**src/rtl/instruction_loader.sv**
```systemverilog
// Byte-stream program loader: assembles big-endian 32-bit words and writes them
// to consecutive instruction-memory addresses, holding the core busy meanwhile.
module instruction_loader #(
  parameter int ADDR_WIDTH = 6,
  parameter int DEPTH      = 64
) (
  input  logic                  Clk,
  input  logic                  Reset,
  input  logic                  Start,
  input  logic [ADDR_WIDTH:0]   Length,
  input  logic [7:0]            ByteIn,
  input  logic                  ByteValid,
  output logic                  ByteReady,
  output logic                  WriteEnable,
  output logic [ADDR_WIDTH-1:0] WriteAddress,
  output logic [31:0]           WriteData,
  output logic                  Busy,
  output logic                  Done
);

  typedef enum logic [1:0] {S_IDLE, S_COLLECT, S_WRITE, S_DONE} state_t;

  localparam logic [ADDR_WIDTH:0] DEPTH_W = (ADDR_WIDTH+1)'(DEPTH);

  state_t                state_q, state_d;
  logic [ADDR_WIDTH:0]   len_q, len_d;
  logic [ADDR_WIDTH:0]   wcount_q, wcount_d;
  logic [ADDR_WIDTH-1:0] addr_q, addr_d;
  logic [1:0]            bcount_q, bcount_d;
  logic [23:0]           shift_q, shift_d;
  logic [31:0]           wdata_q, wdata_d;
  logic                  ready_q, ready_d;
  logic                  we_q, we_d;
  logic                  busy_q, busy_d;
  logic                  done_q, done_d;
  logic [ADDR_WIDTH:0]   wcount_inc;

  assign wcount_inc = wcount_q + (ADDR_WIDTH+1)'(1);

  always_comb begin
    state_d  = state_q;
    len_d    = len_q;
    wcount_d = wcount_q;
    addr_d   = addr_q;
    bcount_d = bcount_q;
    shift_d  = shift_q;
    wdata_d  = wdata_q;
    unique case (state_q)
      S_IDLE: begin
        if (Start) begin
          len_d    = (Length > DEPTH_W) ? DEPTH_W : Length;
          addr_d   = '0;
          wcount_d = '0;
          bcount_d = '0;
          state_d  = (Length == '0) ? S_DONE : S_COLLECT;
        end
      end
      S_COLLECT: begin
        // ByteReady is exactly "state is COLLECT", so ByteValid alone completes the handshake
        if (ByteValid) begin
          shift_d  = {shift_q[15:0], ByteIn};
          bcount_d = bcount_q + 2'd1;
          if (bcount_q == 2'd3) begin
            wdata_d = {shift_q, ByteIn};
            state_d = S_WRITE;
          end
        end
      end
      S_WRITE: begin
        addr_d   = addr_q + ADDR_WIDTH'(1);
        wcount_d = wcount_inc;
        state_d  = (wcount_inc == len_q) ? S_DONE : S_COLLECT;
      end
      S_DONE:  state_d = S_IDLE;
      default: state_d = S_IDLE;
    endcase
    ready_d = (state_d == S_COLLECT);
    we_d    = (state_d == S_WRITE);
    busy_d  = (state_d != S_IDLE);
    done_d  = (state_d == S_DONE);
  end

  always_ff @(posedge Clk or posedge Reset) begin
    if (Reset) begin
      state_q  <= S_IDLE;
      len_q    <= '0;
      wcount_q <= '0;
      addr_q   <= '0;
      bcount_q <= '0;
      shift_q  <= '0;
      wdata_q  <= '0;
      ready_q  <= 1'b0;
      we_q     <= 1'b0;
      busy_q   <= 1'b0;
      done_q   <= 1'b0;
    end else begin
      state_q  <= state_d;
      len_q    <= len_d;
      wcount_q <= wcount_d;
      addr_q   <= addr_d;
      bcount_q <= bcount_d;
      shift_q  <= shift_d;
      wdata_q  <= wdata_d;
      ready_q  <= ready_d;
      we_q     <= we_d;
      busy_q   <= busy_d;
      done_q   <= done_d;
    end
  end

  assign ByteReady    = ready_q;
  assign WriteEnable  = we_q;
  assign WriteAddress = addr_q;
  assign WriteData    = wdata_q;
  assign Busy         = busy_q;
  assign Done         = done_q;

endmodule

```
**config.mk**
```make
export PLATFORM = asap7
export DESIGN_NAME = instruction_loader
export DESIGN_NICKNAME = d
export VERILOG_FILES = /design/src/rtl/instruction_loader.sv
export SDC_FILE = /design/constraint.sdc
export NUM_CORES = 1
export LEC_CHECK = 0
export BUFFER_PORTS_ARGS = -buffer_cell BUFx4_ASAP7_75t_R
export CAP_MARGIN = 15
export CORE_ASPECT_RATIO = 1.75
export CORE_MARGIN = 1
export CORE_UTILIZATION = 60
export CORNER = TC
export DETAILED_ROUTE_END_ITERATION = 10
export PLACE_DENSITY = 0.82
export SLEW_MARGIN = 30
export SYNTH_ARGS = -nofsm -noshare
export SYNTH_HDL_FRONTEND = slang
export SYNTH_SLANG_ARGS = --single-unit
```
**constraint.sdc**
```tcl
# times in ps, capacitances in fF
create_clock -name Clk -period 565 [get_ports Clk]
set_clock_uncertainty 15 [all_clocks]
set_input_delay 56.5 -clock Clk [delete_from_list [all_inputs] [get_ports Clk]]
set_output_delay 56.5 -clock Clk [all_outputs]
set_load 1 [all_outputs]
```
## Yosys cells after proc, flatten, opt, wreduce, memory -nomap -nowiden

Index checks and enable logic that the tools add are counted.
Widths: inputs -> output; s select.

| cells by class | value |
|---|---|
| mux-type cells | 14 |
| $add $sub $neg | 3 |
| order comparisons | 1 |
| equality and inequality tests | 10 |
| reduce and logical (&&, ||, !) cells | 10 |

Operators by type and width:

| operator | number |
|---|---|
| $mux 2 | 7 |
| $mux 7 | 2 |
| $pmux 7 s2 | 1 |
| $pmux 6 s2 | 1 |
| $eq 2x2->1 const B | 5 |
| $pmux 2 s4 | 1 |
| $add 7x1->7 const B | 1 |
| $eq 7x7->1 | 1 |
| $gt 7x7->1 const B | 1 |
| $logic_not 7->1 | 1 |
| $add 6x1->6 const B | 1 |
| $mux 6 | 1 |
| $reduce_and 2->1 | 3 |
| $reduce_and 3->1 | 2 |
| $reduce_bool 2->1 | 3 |
| $eq 2x1->1 const B | 2 |
| $ne 2x2->1 const B | 2 |
| $pmux 2 s2 | 1 |
| $add 2x1->2 const B | 1 |
| $logic_not 2->1 | 1 |

| storage, ports and cells | value |
|---|---|
| output and inout bits | 42 |
| flip-flop bits (word level) | 84 |
| input port bits | 19 |
| word-level logic and storage cells | 49 |

## Longest topological paths before layout

Gate-level depths: netlist of the first run.

| depth | value |
|---|---|
| word-level depth | 5 |
| depth in mapped cells | 7 |
| mapped depth without buffers | 5 |

## Worst setup path after synthesis of the first run

No wires, ideal clock.

| timing path | value |
|---|---|
| path kind | reg-to-reg |
| from | register state_q[1] |
| to | register wdata_q[16], in the netlist WriteData[16] |
| data arrival time | 249.2 ps |
| library setup time | 18.8 ps |
| stages on the path, launching flop included | 8 |
| period minus slack after synthesis | 283.0 ps |
| setup slack | 282.0 ps |
| required time | 531.2 ps |
| cells stage by stage | DFFASRHQNx1 > INVx3 > OR5x1 > BUFx6f > INVx2 > BUFx6f > BUFx3 > OA21x2 |

| on the way | value |
|---|---|
| longest elaborated chain between the ends | 2 |

Ends and longest elaborated chain:

| element | RTL line | RTL |
|---|---|---|
| start: declaration | 25 | `state_t state_q, state_d;` |
| start signal: assignment | 97 | `state_q <= state_d;` |
| $eq 2x1->1 | 48 | `unique case (state_q)` |
| $reduce_and 3->1 (no source line) | - |  |
| end signal: assignment | 103 | `wdata_q <= wdata_d;` |
| end: declaration | 31 | `logic [31:0] wdata_q, wdata_d;` |

Every way passes these cells.
A chain may end at the register's enable or synchronous reset.

## Worst setup path after layout of the first run

| timing path | value |
|---|---|
| from | register state_q[0] |
| to | register wdata_q[17], in the netlist WriteData[17] |

The elaborated chain is that of the path after synthesis.

==> results.md, run 1 <==
* Max_cap viols at 0
* # nets final at 532
* Ys flop type: DFFASRHQNx1
* Clk buf depth at 2
* Num rows at 47
* Synthesized instance count at 372
* Critical path type: flop to flop
* Critical Path Fanout Max at 22
* Vias per cell at 5.977
* M2 wire length at 304 um
* Total gr overflow at 0
* Register area share after synthesis at 55.31%
* Setup TNS Final at 0 ps
* Post-route ant nets at 0
* Avg Cell Area, Syn at 0.1548 um2
* Synth async-reset ratio at 100.0%
* Port bufs at 60
* Lkg Pwr at 51.64 nW
* Initial core utilization at 61.78%
* Final hold viol count at 0
* Worst VDD drop at 2.627 mV
* Crit path DAT at 403 ps
* Final wirelength at 1.013 mm
* DR top layer: M5
* Core area at 93.20 um2
* Mapped cell area at 57.58 um2
* Status: completed
* Wirelength per Cell at 1.655 um
* Post-CTS Hold Buffers at 0
* Placer congestion estimate at 0.5317
* CTS root buf: BUFx4
* Vias in the first global route at 3579
* Worst-Margin Slew at 197.8 ps
* Crit. Startpoint: state_q[0]
* Final Max Tran Viols at 0
* Hold_sp: ByteIn[2]
* Die Height at 14.96 um
* Die W at 9.405 um
* Class of the worst hold path: input port to flop
* Pwr/cell area at 9977 nW/um2
* CTS tree: built
* Area growth from synthesis to layout at 23.45%
* Initial DRC count at 38
* Worst path bufs/invs at 3
* Fmax at 2700 MHz
* Worst slack, placed at 203.6 ps
* CTS resizes at 0
* Pwr Total at 0.7092 mW
* IO Count at 61
* Yosys cell types at 33
* Largest net degree at the start of global routing at 58
* H-tree Lvls at 3
* Ant diodes at 0
* Total track usage at 9.238%
* WP data required at 597 ps
* Total number of vias at 3658
* Inserted Clock Buffers at 9
* Setup ws final at 194.7 ps
* Clk slew on worst S/H paths at 25 ps
* DRC viols at 0
* M3 WL post-DR at 575 um
* Drt first pass iters at 4
* Worst path max stage delay at 100 ps
* Max-slew headroom at 38.20%
* Clk Latency, worst-skew pair at 64 ps
* Setup crit end kind: flop
* Reg2reg start: state_q[0]
* DPL Wire Length at 784.7 um
* Synthesized flop and latch total at 84
* Startpoint Class: flop
* Share of cells above drive strength 1 at 34.75%
* Sink Count at 84
* Yosys warns at 1
* RSZ-0062 raised after global routing: false
* First-pass GRT wire length at 1.662 mm
* Die area at 140.7 um2
* Worst path most repeated cell: BUFx12f
* Tmin final at 370.3 ps
* Final Cycle Share at 65.54%
* Setup bufs post-CTS at 0
* Cells along the critical path: OR5x1 -> INVx2 -> BUFx12f -> BUFx12f -> OA21x2
* Setup Viol. Count Final at 0
* Worst path slowest cell: DFFASRHQNx1
* M4 routed wirelength at 88 um
* Crit path max-delay family: buffers and inverters
## cell usage in the layout (no fill, tap or decap), types with 2 or more instances in the layout
cell         count
AND2x2          18
AND3x1          11
AO21x1          19
AO32x1           3
AOI21x1         16
BUFx12f          2
BUFx3            2
BUFx4           69
BUFx8            3
DFFASRHQNx1     84
INVx1           55
INVx2            2
INVx4            2
NAND2x1         39
NOR2x1           4
OA21x2          50
OAI21x1          9
OR2x2           14
OR3x1            5
OR4x1            4
TIEHIx1         84
XNOR2x2          9
## power breakdown
part	leakage (nW)	internal [mW]	switching (mW)
Combinational	34.2	0.156	0.114
Clock	2.37	0.0571	0.0583
Sequential	15.1	0.269	0.0538
## registers in the layout, summed over array words and instances (netlist names)
register and cells:
WriteData 32, shift_q 24, len_q 7, wcount_q 7
WriteAddress 6, bcount_q 2, state_q 2, Busy 1
ByteReady 1, Done 1, WriteEnable 1
## cells in the mapped netlist (2+ instances only)
| master | count | area share [%] |
|---|---|---|
| INVx1 | 56 | 4.3 |
| BUFx6f | 4 | 1.0 |
| AOI21x1 | 16 | 3.2 |
| AND3x1 | 11 | 1.7 |
| NAND2x1 | 39 | 5.9 |
| OR4x1 | 4 | 0.71 |
| NOR2x1 | 4 | 0.61 |
| OAI21x1 | 9 | 1.8 |
| DFFASRHQNx1 | 84 | 55 |
| OR2x2 | 14 | 2.1 |
| AO21x1 | 19 | 2.9 |
| XNOR2x2 | 9 | 2.5 |
| BUFx2 | 10 | 1.3 |
| BUFx3 | 2 | 0.30 |
| OR3x1 | 5 | 0.76 |
| OA21x2 | 50 | 8.9 |
| AND2x2 | 18 | 2.7 |
| AO32x1 | 3 | 0.61 |
## worst reg2reg max path, stage delays in order (launching register included)
cell and delay [ps]:
DFFASRHQNx1 100, OR5x1 89, INVx2 56, BUFx12f 37, BUFx12f 28, OA21x2 31
## worst paths after layout
kind | end | slack, ps | depth (start not counted)
max in group asynchronous | bcount_q[1] | 390 | 3
hold / removal | shift_q[2] | 6 | 2
hold reg to reg | shift_q[16] | 44 | 1
setup reg to reg | WriteData[17] | 195 | 5
min in group asynchronous | shift_q[18] | 6 | 2
setup / recovery | WriteData[17] | 195 | 5
## per-stage QoR
stage / hold slack, ps / area [um2] / std cells / utilization, %
after detailed placement: 45.21 / 69.18 / 596 / 74.23
after global placement: 44.85 / 68.66 / 594 / 73.67
after CTS: 5.500 / 71.08 / 612 / 76.27
after floorplan: 43.25 / 61.21 / 455 / -
after global routing: 2.349 / 71.08 / 612 / 76.27
final: 6.166 / 71.08 / 612 / 76.27
## routing by layer
layer | vias to the layer above | GRT usage (%)
M7 | - | 0
M3 | 196 | 21.24
M5 | 0 | 3.511
M1 | 1382 | -
M4 | 46 | 3.069
M6 | 0 | 0
M2 | 2034 | 16.92
## area by class of cell
cell class / count / area, um2
clock inverters: 2 / 0.1750
tie cells: 84 / 3.674
inverters: 58 / 2.595
fillers: 494 / 22.12
repair buffers: 64 / 6.823
flip-flops and latches: 84 / 31.84
multi-input cells: 212 / 21.51
well taps: 94 / 2.741
clock buffers: 14 / 1.720
## cells by family (layout without fill, tap and decap cells)
family	Yosys count	after routing	synth area share, %
AO/OA/AOI/OAI	99	99	18.08
XOR/XNOR	11	11	3.089
buffers and inverters	75	138	7.268
flip-flops	84	84	55.31
other	1	84	0.07597
AND/OR/NAND/NOR	102	102	16.18
(Power assumes the default switching activity.)
==> inputs of run 2 (changes only) <==
--- a/config.mk
+++ b/config.mk
@@ -9,10 +9,10 @@
 export CAP_MARGIN = 15
 export CORE_ASPECT_RATIO = 1.75
 export CORE_MARGIN = 1
-export CORE_UTILIZATION = 60
+export CORE_UTILIZATION = 52
 export CORNER = TC
 export DETAILED_ROUTE_END_ITERATION = 10
-export PLACE_DENSITY = 0.82
+export PLACE_DENSITY = 0.75
 export SLEW_MARGIN = 30
 export SYNTH_ARGS = -nofsm -noshare
 export SYNTH_HDL_FRONTEND = slang
==> constraint.sdc (replaced) <==
# times in ps, capacitances in fF
create_clock -name Clk -period 340 [get_ports Clk]
set_clock_uncertainty 15 [all_clocks]
set_input_delay 34 -clock Clk [delete_from_list [all_inputs] [get_ports Clk]]
set_output_delay 34 -clock Clk [all_outputs]
set_load 1 [all_outputs]
==> run 2 against run 1 <==
  * Critical path depth unchanged
  * Critical path type unchanged
  * Register-to-register slack got worse by 160 ps
  * Cell area increased by 2.8%
  * Highest routed layer unchanged
==> results.md, run 2 (synthesis results as in run 1) <==
* Setup bufs post-CTS at 0
* Die area at 158.5 um2
* Hold path depth at 3
* Initial DRC count at 72
* Setup TNS Final at 0 ps
* Clk Latency, worst-skew pair at 64 ps
* Commonest non-fill, non-tap cells in the layout: DFFASRHQNx1 (84), TIEHIx1 (84), BUFx4 (69)
* Tmin final at 306.6 ps
* Max-slew headroom at 62.46%
* Total number of vias at 3755
* Worst-Margin Slew at 120.1 ps
* Die W at 9.954 um
* Crit path DAT at 338 ps
* Drt first pass iters at 4
* Total track usage at 7.999%
* Pwr Total at 1.170 mW
* Sink Count at 84
* WP data required at 371 ps
* Reg2reg start: state_q[1]
* First-pass GRT wire length at 1.627 mm
* CTS tree: built
* Lkg Pwr at 52.82 nW
* DRC viols at 0
* Setup ws final at 33.37 ps
* DPL Wire Length at 754.8 um
* Pwr/cell area at 16010 nW/um2
* Worst path max stage delay at 86 ps
* Largest register FFs at 32
* Post-route ant nets at 0
* Initial core utilization at 53.03%
* Class of the worst hold path: input port to flop
* Clk buf depth at 2
* Wirelength per Cell at 1.550 um
* Clk slew on worst S/H paths at 24 ps
* Fin cells at 649
* Critical path type: flop to flop
* Worst path slowest cell: DFFASRHQNx1
* Area growth from synthesis to layout at 26.92%
* Status: completed
* Vias per cell at 5.786
* Port bufs at 60
* IO Count at 61
* Ant diodes at 0
* Core area at 108.6 um2
* Inserted Clock Buffers at 9
* Share of cells above drive strength 1 at 38.21%
* RSZ-0062 raised after global routing: false
* Final Cycle Share at 90.18%
* Final Max Tran Viols at 0
* Max_cap viols at 0
* H-tree Lvls at 3
* R2r setup slk at 33 ps
* Fill cells at 579
* Total gr overflow at 0
* Die Height at 15.92 um
* # nets final at 561
* R2R Path End: WriteData[30]
* Placed cell count at 607
* Setup crit end kind: flop
* Critical Path Fanout Max at 48
* Final hold viol count at 0
* Setup Viol. Count Final at 0
* Final wirelength at 1.006 mm
* Fmax at 3261 MHz
* Worst hold endpoint: shift_q[0]
* FF+latch area at 31.84 um2
* Placer congestion estimate at 0.5472
* Worst VDD drop at 4.107 mV
* Hold_sp: ByteIn[0]
* Hold_ws at 3.083 ps
* Num rows at 51
* Largest net degree at the start of global routing at 68
* Vias in the first global route at 3595
* Multi-input gate area at 21.51 um2
* Reg2reg path depth at 5
* Worst slack, placed at 41.49 ps
* Startpoint Class: flop
* Cells along the critical path: INVx3 -> OR5x1 -> INVx2 -> BUFx10 -> OA21x2
* CTS root buf: BUFx4
[run 2: cell types whose count changed in the layout (fill, tap and decap cells not counted), sizes merged]
cell  delta
INV      +1
BUF     +28
[run 2: per-stage QoR]
step	cell area (um2)	utilization [%]
2_1_floorplan	61.21	-
3_3_place_gp	69.50	64.02
3_5_place_dp	69.50	64.02
4_1_cts	72.71	66.98
5_1_grt	73.08	67.31
6_report	73.08	67.31
[run 2: timing repair]
item	CTS	global route
resized for setup	0	0
endpoints found under the hold margin	40	5
hold buffers	21	5
[run 2: final cells by class]
type,count,share of cell area [%]
inverters,58,3.551
well taps,102,4.070
clock inverters,3,0.3192
tie cells,84,5.028
clock buffers,13,1.975
multi-input cells,212,29.43
repair buffers,93,12.05
flip-flops and latches,84,43.58
[run 2: worst max-delay path by stage]
stage | start | to | depth (start not counted)
2_1_floorplan | state_q[1] | WriteData[16] | 7
3_3_place_gp | state_q[1] | WriteData[30] | 5
3_5_place_dp | state_q[1] | WriteData[30] | 5
4_1_cts | state_q[1] | WriteData[29] | 5
5_1_grt | state_q[1] | WriteData[30] | 5
6_report | state_q[1] | WriteData[30] | 5
[run 2: critical path: cells and delay by family, from the launching register on]
| family | cells | cell delay (ps) |
|---|---|---|
| AND/OR/NAND/NOR | 1 | 50 |
| buffers and inverters | 3 | 97 |
| AO/OA/AOI/OAI | 1 | 32 |
| flip-flops | 1 | 86 |
[run 2: where the power goes]
| part | internal [mW] | total, mW | switching [mW] | leakage [nW] |
|---|---|---|---|---|
| Clock | 0.0792 | 0.175 | 0.0961 | 2.01 |
| Sequential | 0.447 | 0.533 | 0.0851 | 15.1 |
| Combinational | 0.266 | 0.462 | 0.195 | 35.7 |
[run 2: per-layer routing]
layer	GRT usage, %	wire, um	vias to the layer above
M1	-	-	1440
M2	15.30	317	2094
M3	18.22	570	175
M4	2.341	73	46
M5	2.874	45	0
M6	0	0	0
M7	0	0	-
==> inputs of run 3 (changes only) <==
--- a/config.mk
+++ b/config.mk
@@ -7,12 +7,13 @@
 export LEC_CHECK = 0
 export BUFFER_PORTS_ARGS = -buffer_cell BUFx4_ASAP7_75t_R
 export CAP_MARGIN = 15
-export CORE_ASPECT_RATIO = 1.75
-export CORE_MARGIN = 1
-export CORE_UTILIZATION = 52
+export CELL_PAD_IN_SITES_DETAIL_PLACEMENT = 0
+export CELL_PAD_IN_SITES_GLOBAL_PLACEMENT = 2
+export CORE_MARGIN = 1.5
+export CORE_UTILIZATION = 36
 export CORNER = TC
 export DETAILED_ROUTE_END_ITERATION = 10
-export PLACE_DENSITY = 0.75
+export PLACE_DENSITY = 0.76
 export SLEW_MARGIN = 30
 export SYNTH_ARGS = -nofsm -noshare
 export SYNTH_HDL_FRONTEND = slang
==> run 3 against run 2 <==
  * Die area up 54%
  * Total power hardly changed
  * Critical path type unchanged
  * Sequential power barely moved
  * Cell area barely moved
  * Largest power group unchanged
  * Final cell count fell by 1.1%
  * Wire length is 6.2% higher
  * Clock power about the same
==> results.md, run 3 (synthesis results as in run 1) <==
* Clk slew on worst S/H paths at 26 ps
* Placed Instance Area at 69.28 um2
* M4 routed wirelength at 73 um
* Die W at 15.65 um
* Largest net degree at the start of global routing at 42
* Commonest non-fill, non-tap cells in the layout: DFFASRHQNx1 (84), TIEHIx1 (84), BUFx4 (69)
* Startpoint Class: flop
* H-tree Lvls at 3
* CTS root buf: BUFx4
* Max_cap viols at 0
* DPL Wire Length at 781.8 um
* Final hold viol count at 0
* RSZ-0062 raised after global routing: false
* Initial DRC count at 145
* Class of the worst hold path: input port to async pin
* Total number of vias at 3718
* M3 WL post-DR at 491 um
* Worst VDD drop at 3.058 mV
* Setup Viol. Count Final at 0
* First-pass GRT wire length at 1.782 mm
* Final Max Tran Viols at 0
* Clk Latency, worst-skew pair at 65 ps
* R2R Path End: WriteData[20]
* Post-route cell area at 73.13 um2
* CTS tree: built
* Final Cycle Share at 89.42%
* Setup crit end kind: flop
* Multi-input gate area at 21.51 um2
* Share of cells above drive strength 1 at 38.55%
* Worst slack, placed at 38.83 ps
* Total track usage at 5.660%
* Status: completed
* Pwr/cell area at 16000 nW/um2
* Vias in the first global route at 3559
* Crit path DAT at 338 ps
* Fill cells at 855
* Vias per cell at 5.791
* # nets final at 564
* Setup ws final at 35.96 ps
* CTS resizes at 0
* Placer congestion estimate at 0.5174
* Initial core utilization at 36.84%
* Post-route ant nets at 0
* Reg2reg start: state_q[1]
* Fmax at 3289 MHz
* Setup TNS Final at 0 ps
* Core area at 156.3 um2
* Clk buf depth at 2
* Critical path type: flop to flop
* Die area at 244.8 um2
* Worst-Margin Slew at 129.1 ps
* Final wirelength at 1.068 mm
* Lkg Pwr at 52.87 nW
* Area growth from synthesis to layout at 27.02%
* Tmin final at 304.0 ps
* Total gr overflow at 0
* Pwr Total at 1.170 mW
* IO Count at 61
* Wirelength per Cell at 1.664 um
* Reg2reg path depth at 5
* Sink Count at 84
* Critical Path Fanout Max at 31
* Num rows at 46
* DRC viols at 0
* Ant diodes at 0
* WP data required at 374 ps
* Largest register FFs at 32
* M2 wire length at 450 um
* Die Height at 15.65 um
* R2r setup slk at 36 ps
* Drt first pass iters at 3
* FF+latch area at 31.84 um2
* Inserted Clock Buffers at 9
* Max-slew headroom at 59.66%
* Port bufs at 60
run 3: repair_timing:
action | in CTS | in global routing
hold buffers | 27 | 0
setup buffers | 0 | 0
setup endpoints to repair | 0 | 0
hold endpoints to repair | 63 | 0
run 3: through the flow:
stage / std cells / utilization [%] / hold slack, ps
2_1_floorplan: 455 / - / 29.67
3_3_place_gp: 599 / 44.34 / 45.09
3_5_place_dp: 599 / 44.34 / 45.51
4_1_cts: 642 / 46.80 / 2.284
5_1_grt: 642 / 46.80 / 2.012
6_report: 642 / 46.80 / 2.993
run 3: layout make-up:
type | count | share of cell area [%]
Clock buffer | 10 | 1.535
Clock inverter | 6 | 1.037
Inverter | 58 | 3.569
Multi-Input combinational cell | 212 | 29.41
Sequential cell | 84 | 43.54
Tap cell | 92 | 3.668
Tie cell | 84 | 5.024
Timing Repair Buffer | 96 | 12.22
run 3: routing by layer:
metal / vias to the layer above / GRT usage (%) / part of all wire (%)
M1: 1446 / - / -
M5: 0 / 2.441 / 5.0
M4: 48 / 1.924 / 6.8
M2: 2084 / 13.09 / 42
M7: - / 0 / 0
M3: 140 / 10.41 / 46
M6: 0 / 0 / 0
run 3: where the power goes:
| group | internal [mW] | leakage, nW | switching (mW) |
|---|---|---|---|
| combinational | 0.268 | 35.8 | 0.194 |
| clock | 0.0695 | 2.04 | 0.108 |
| sequential | 0.447 | 15.1 | 0.0842 |
run 3: worst max-delay path by stage:
stage               slack [ps]       endpoint       start
floorplan                   57  WriteData[16]  state_q[1]
detailed placement          39  WriteData[11]  state_q[1]
CTS                         34   WriteData[9]  state_q[1]
global route                24   WriteData[6]  state_q[1]
finish                      36  WriteData[20]  state_q[1]
global placement            42  WriteData[20]  state_q[1]
run 3: critical path, cell delays in order (launching register included):
cell and delay (ps):
DFFASRHQNx1 85, INVx3 25, OR5x1 55, INVx2 13, BUFx3 50, OA21x2 37
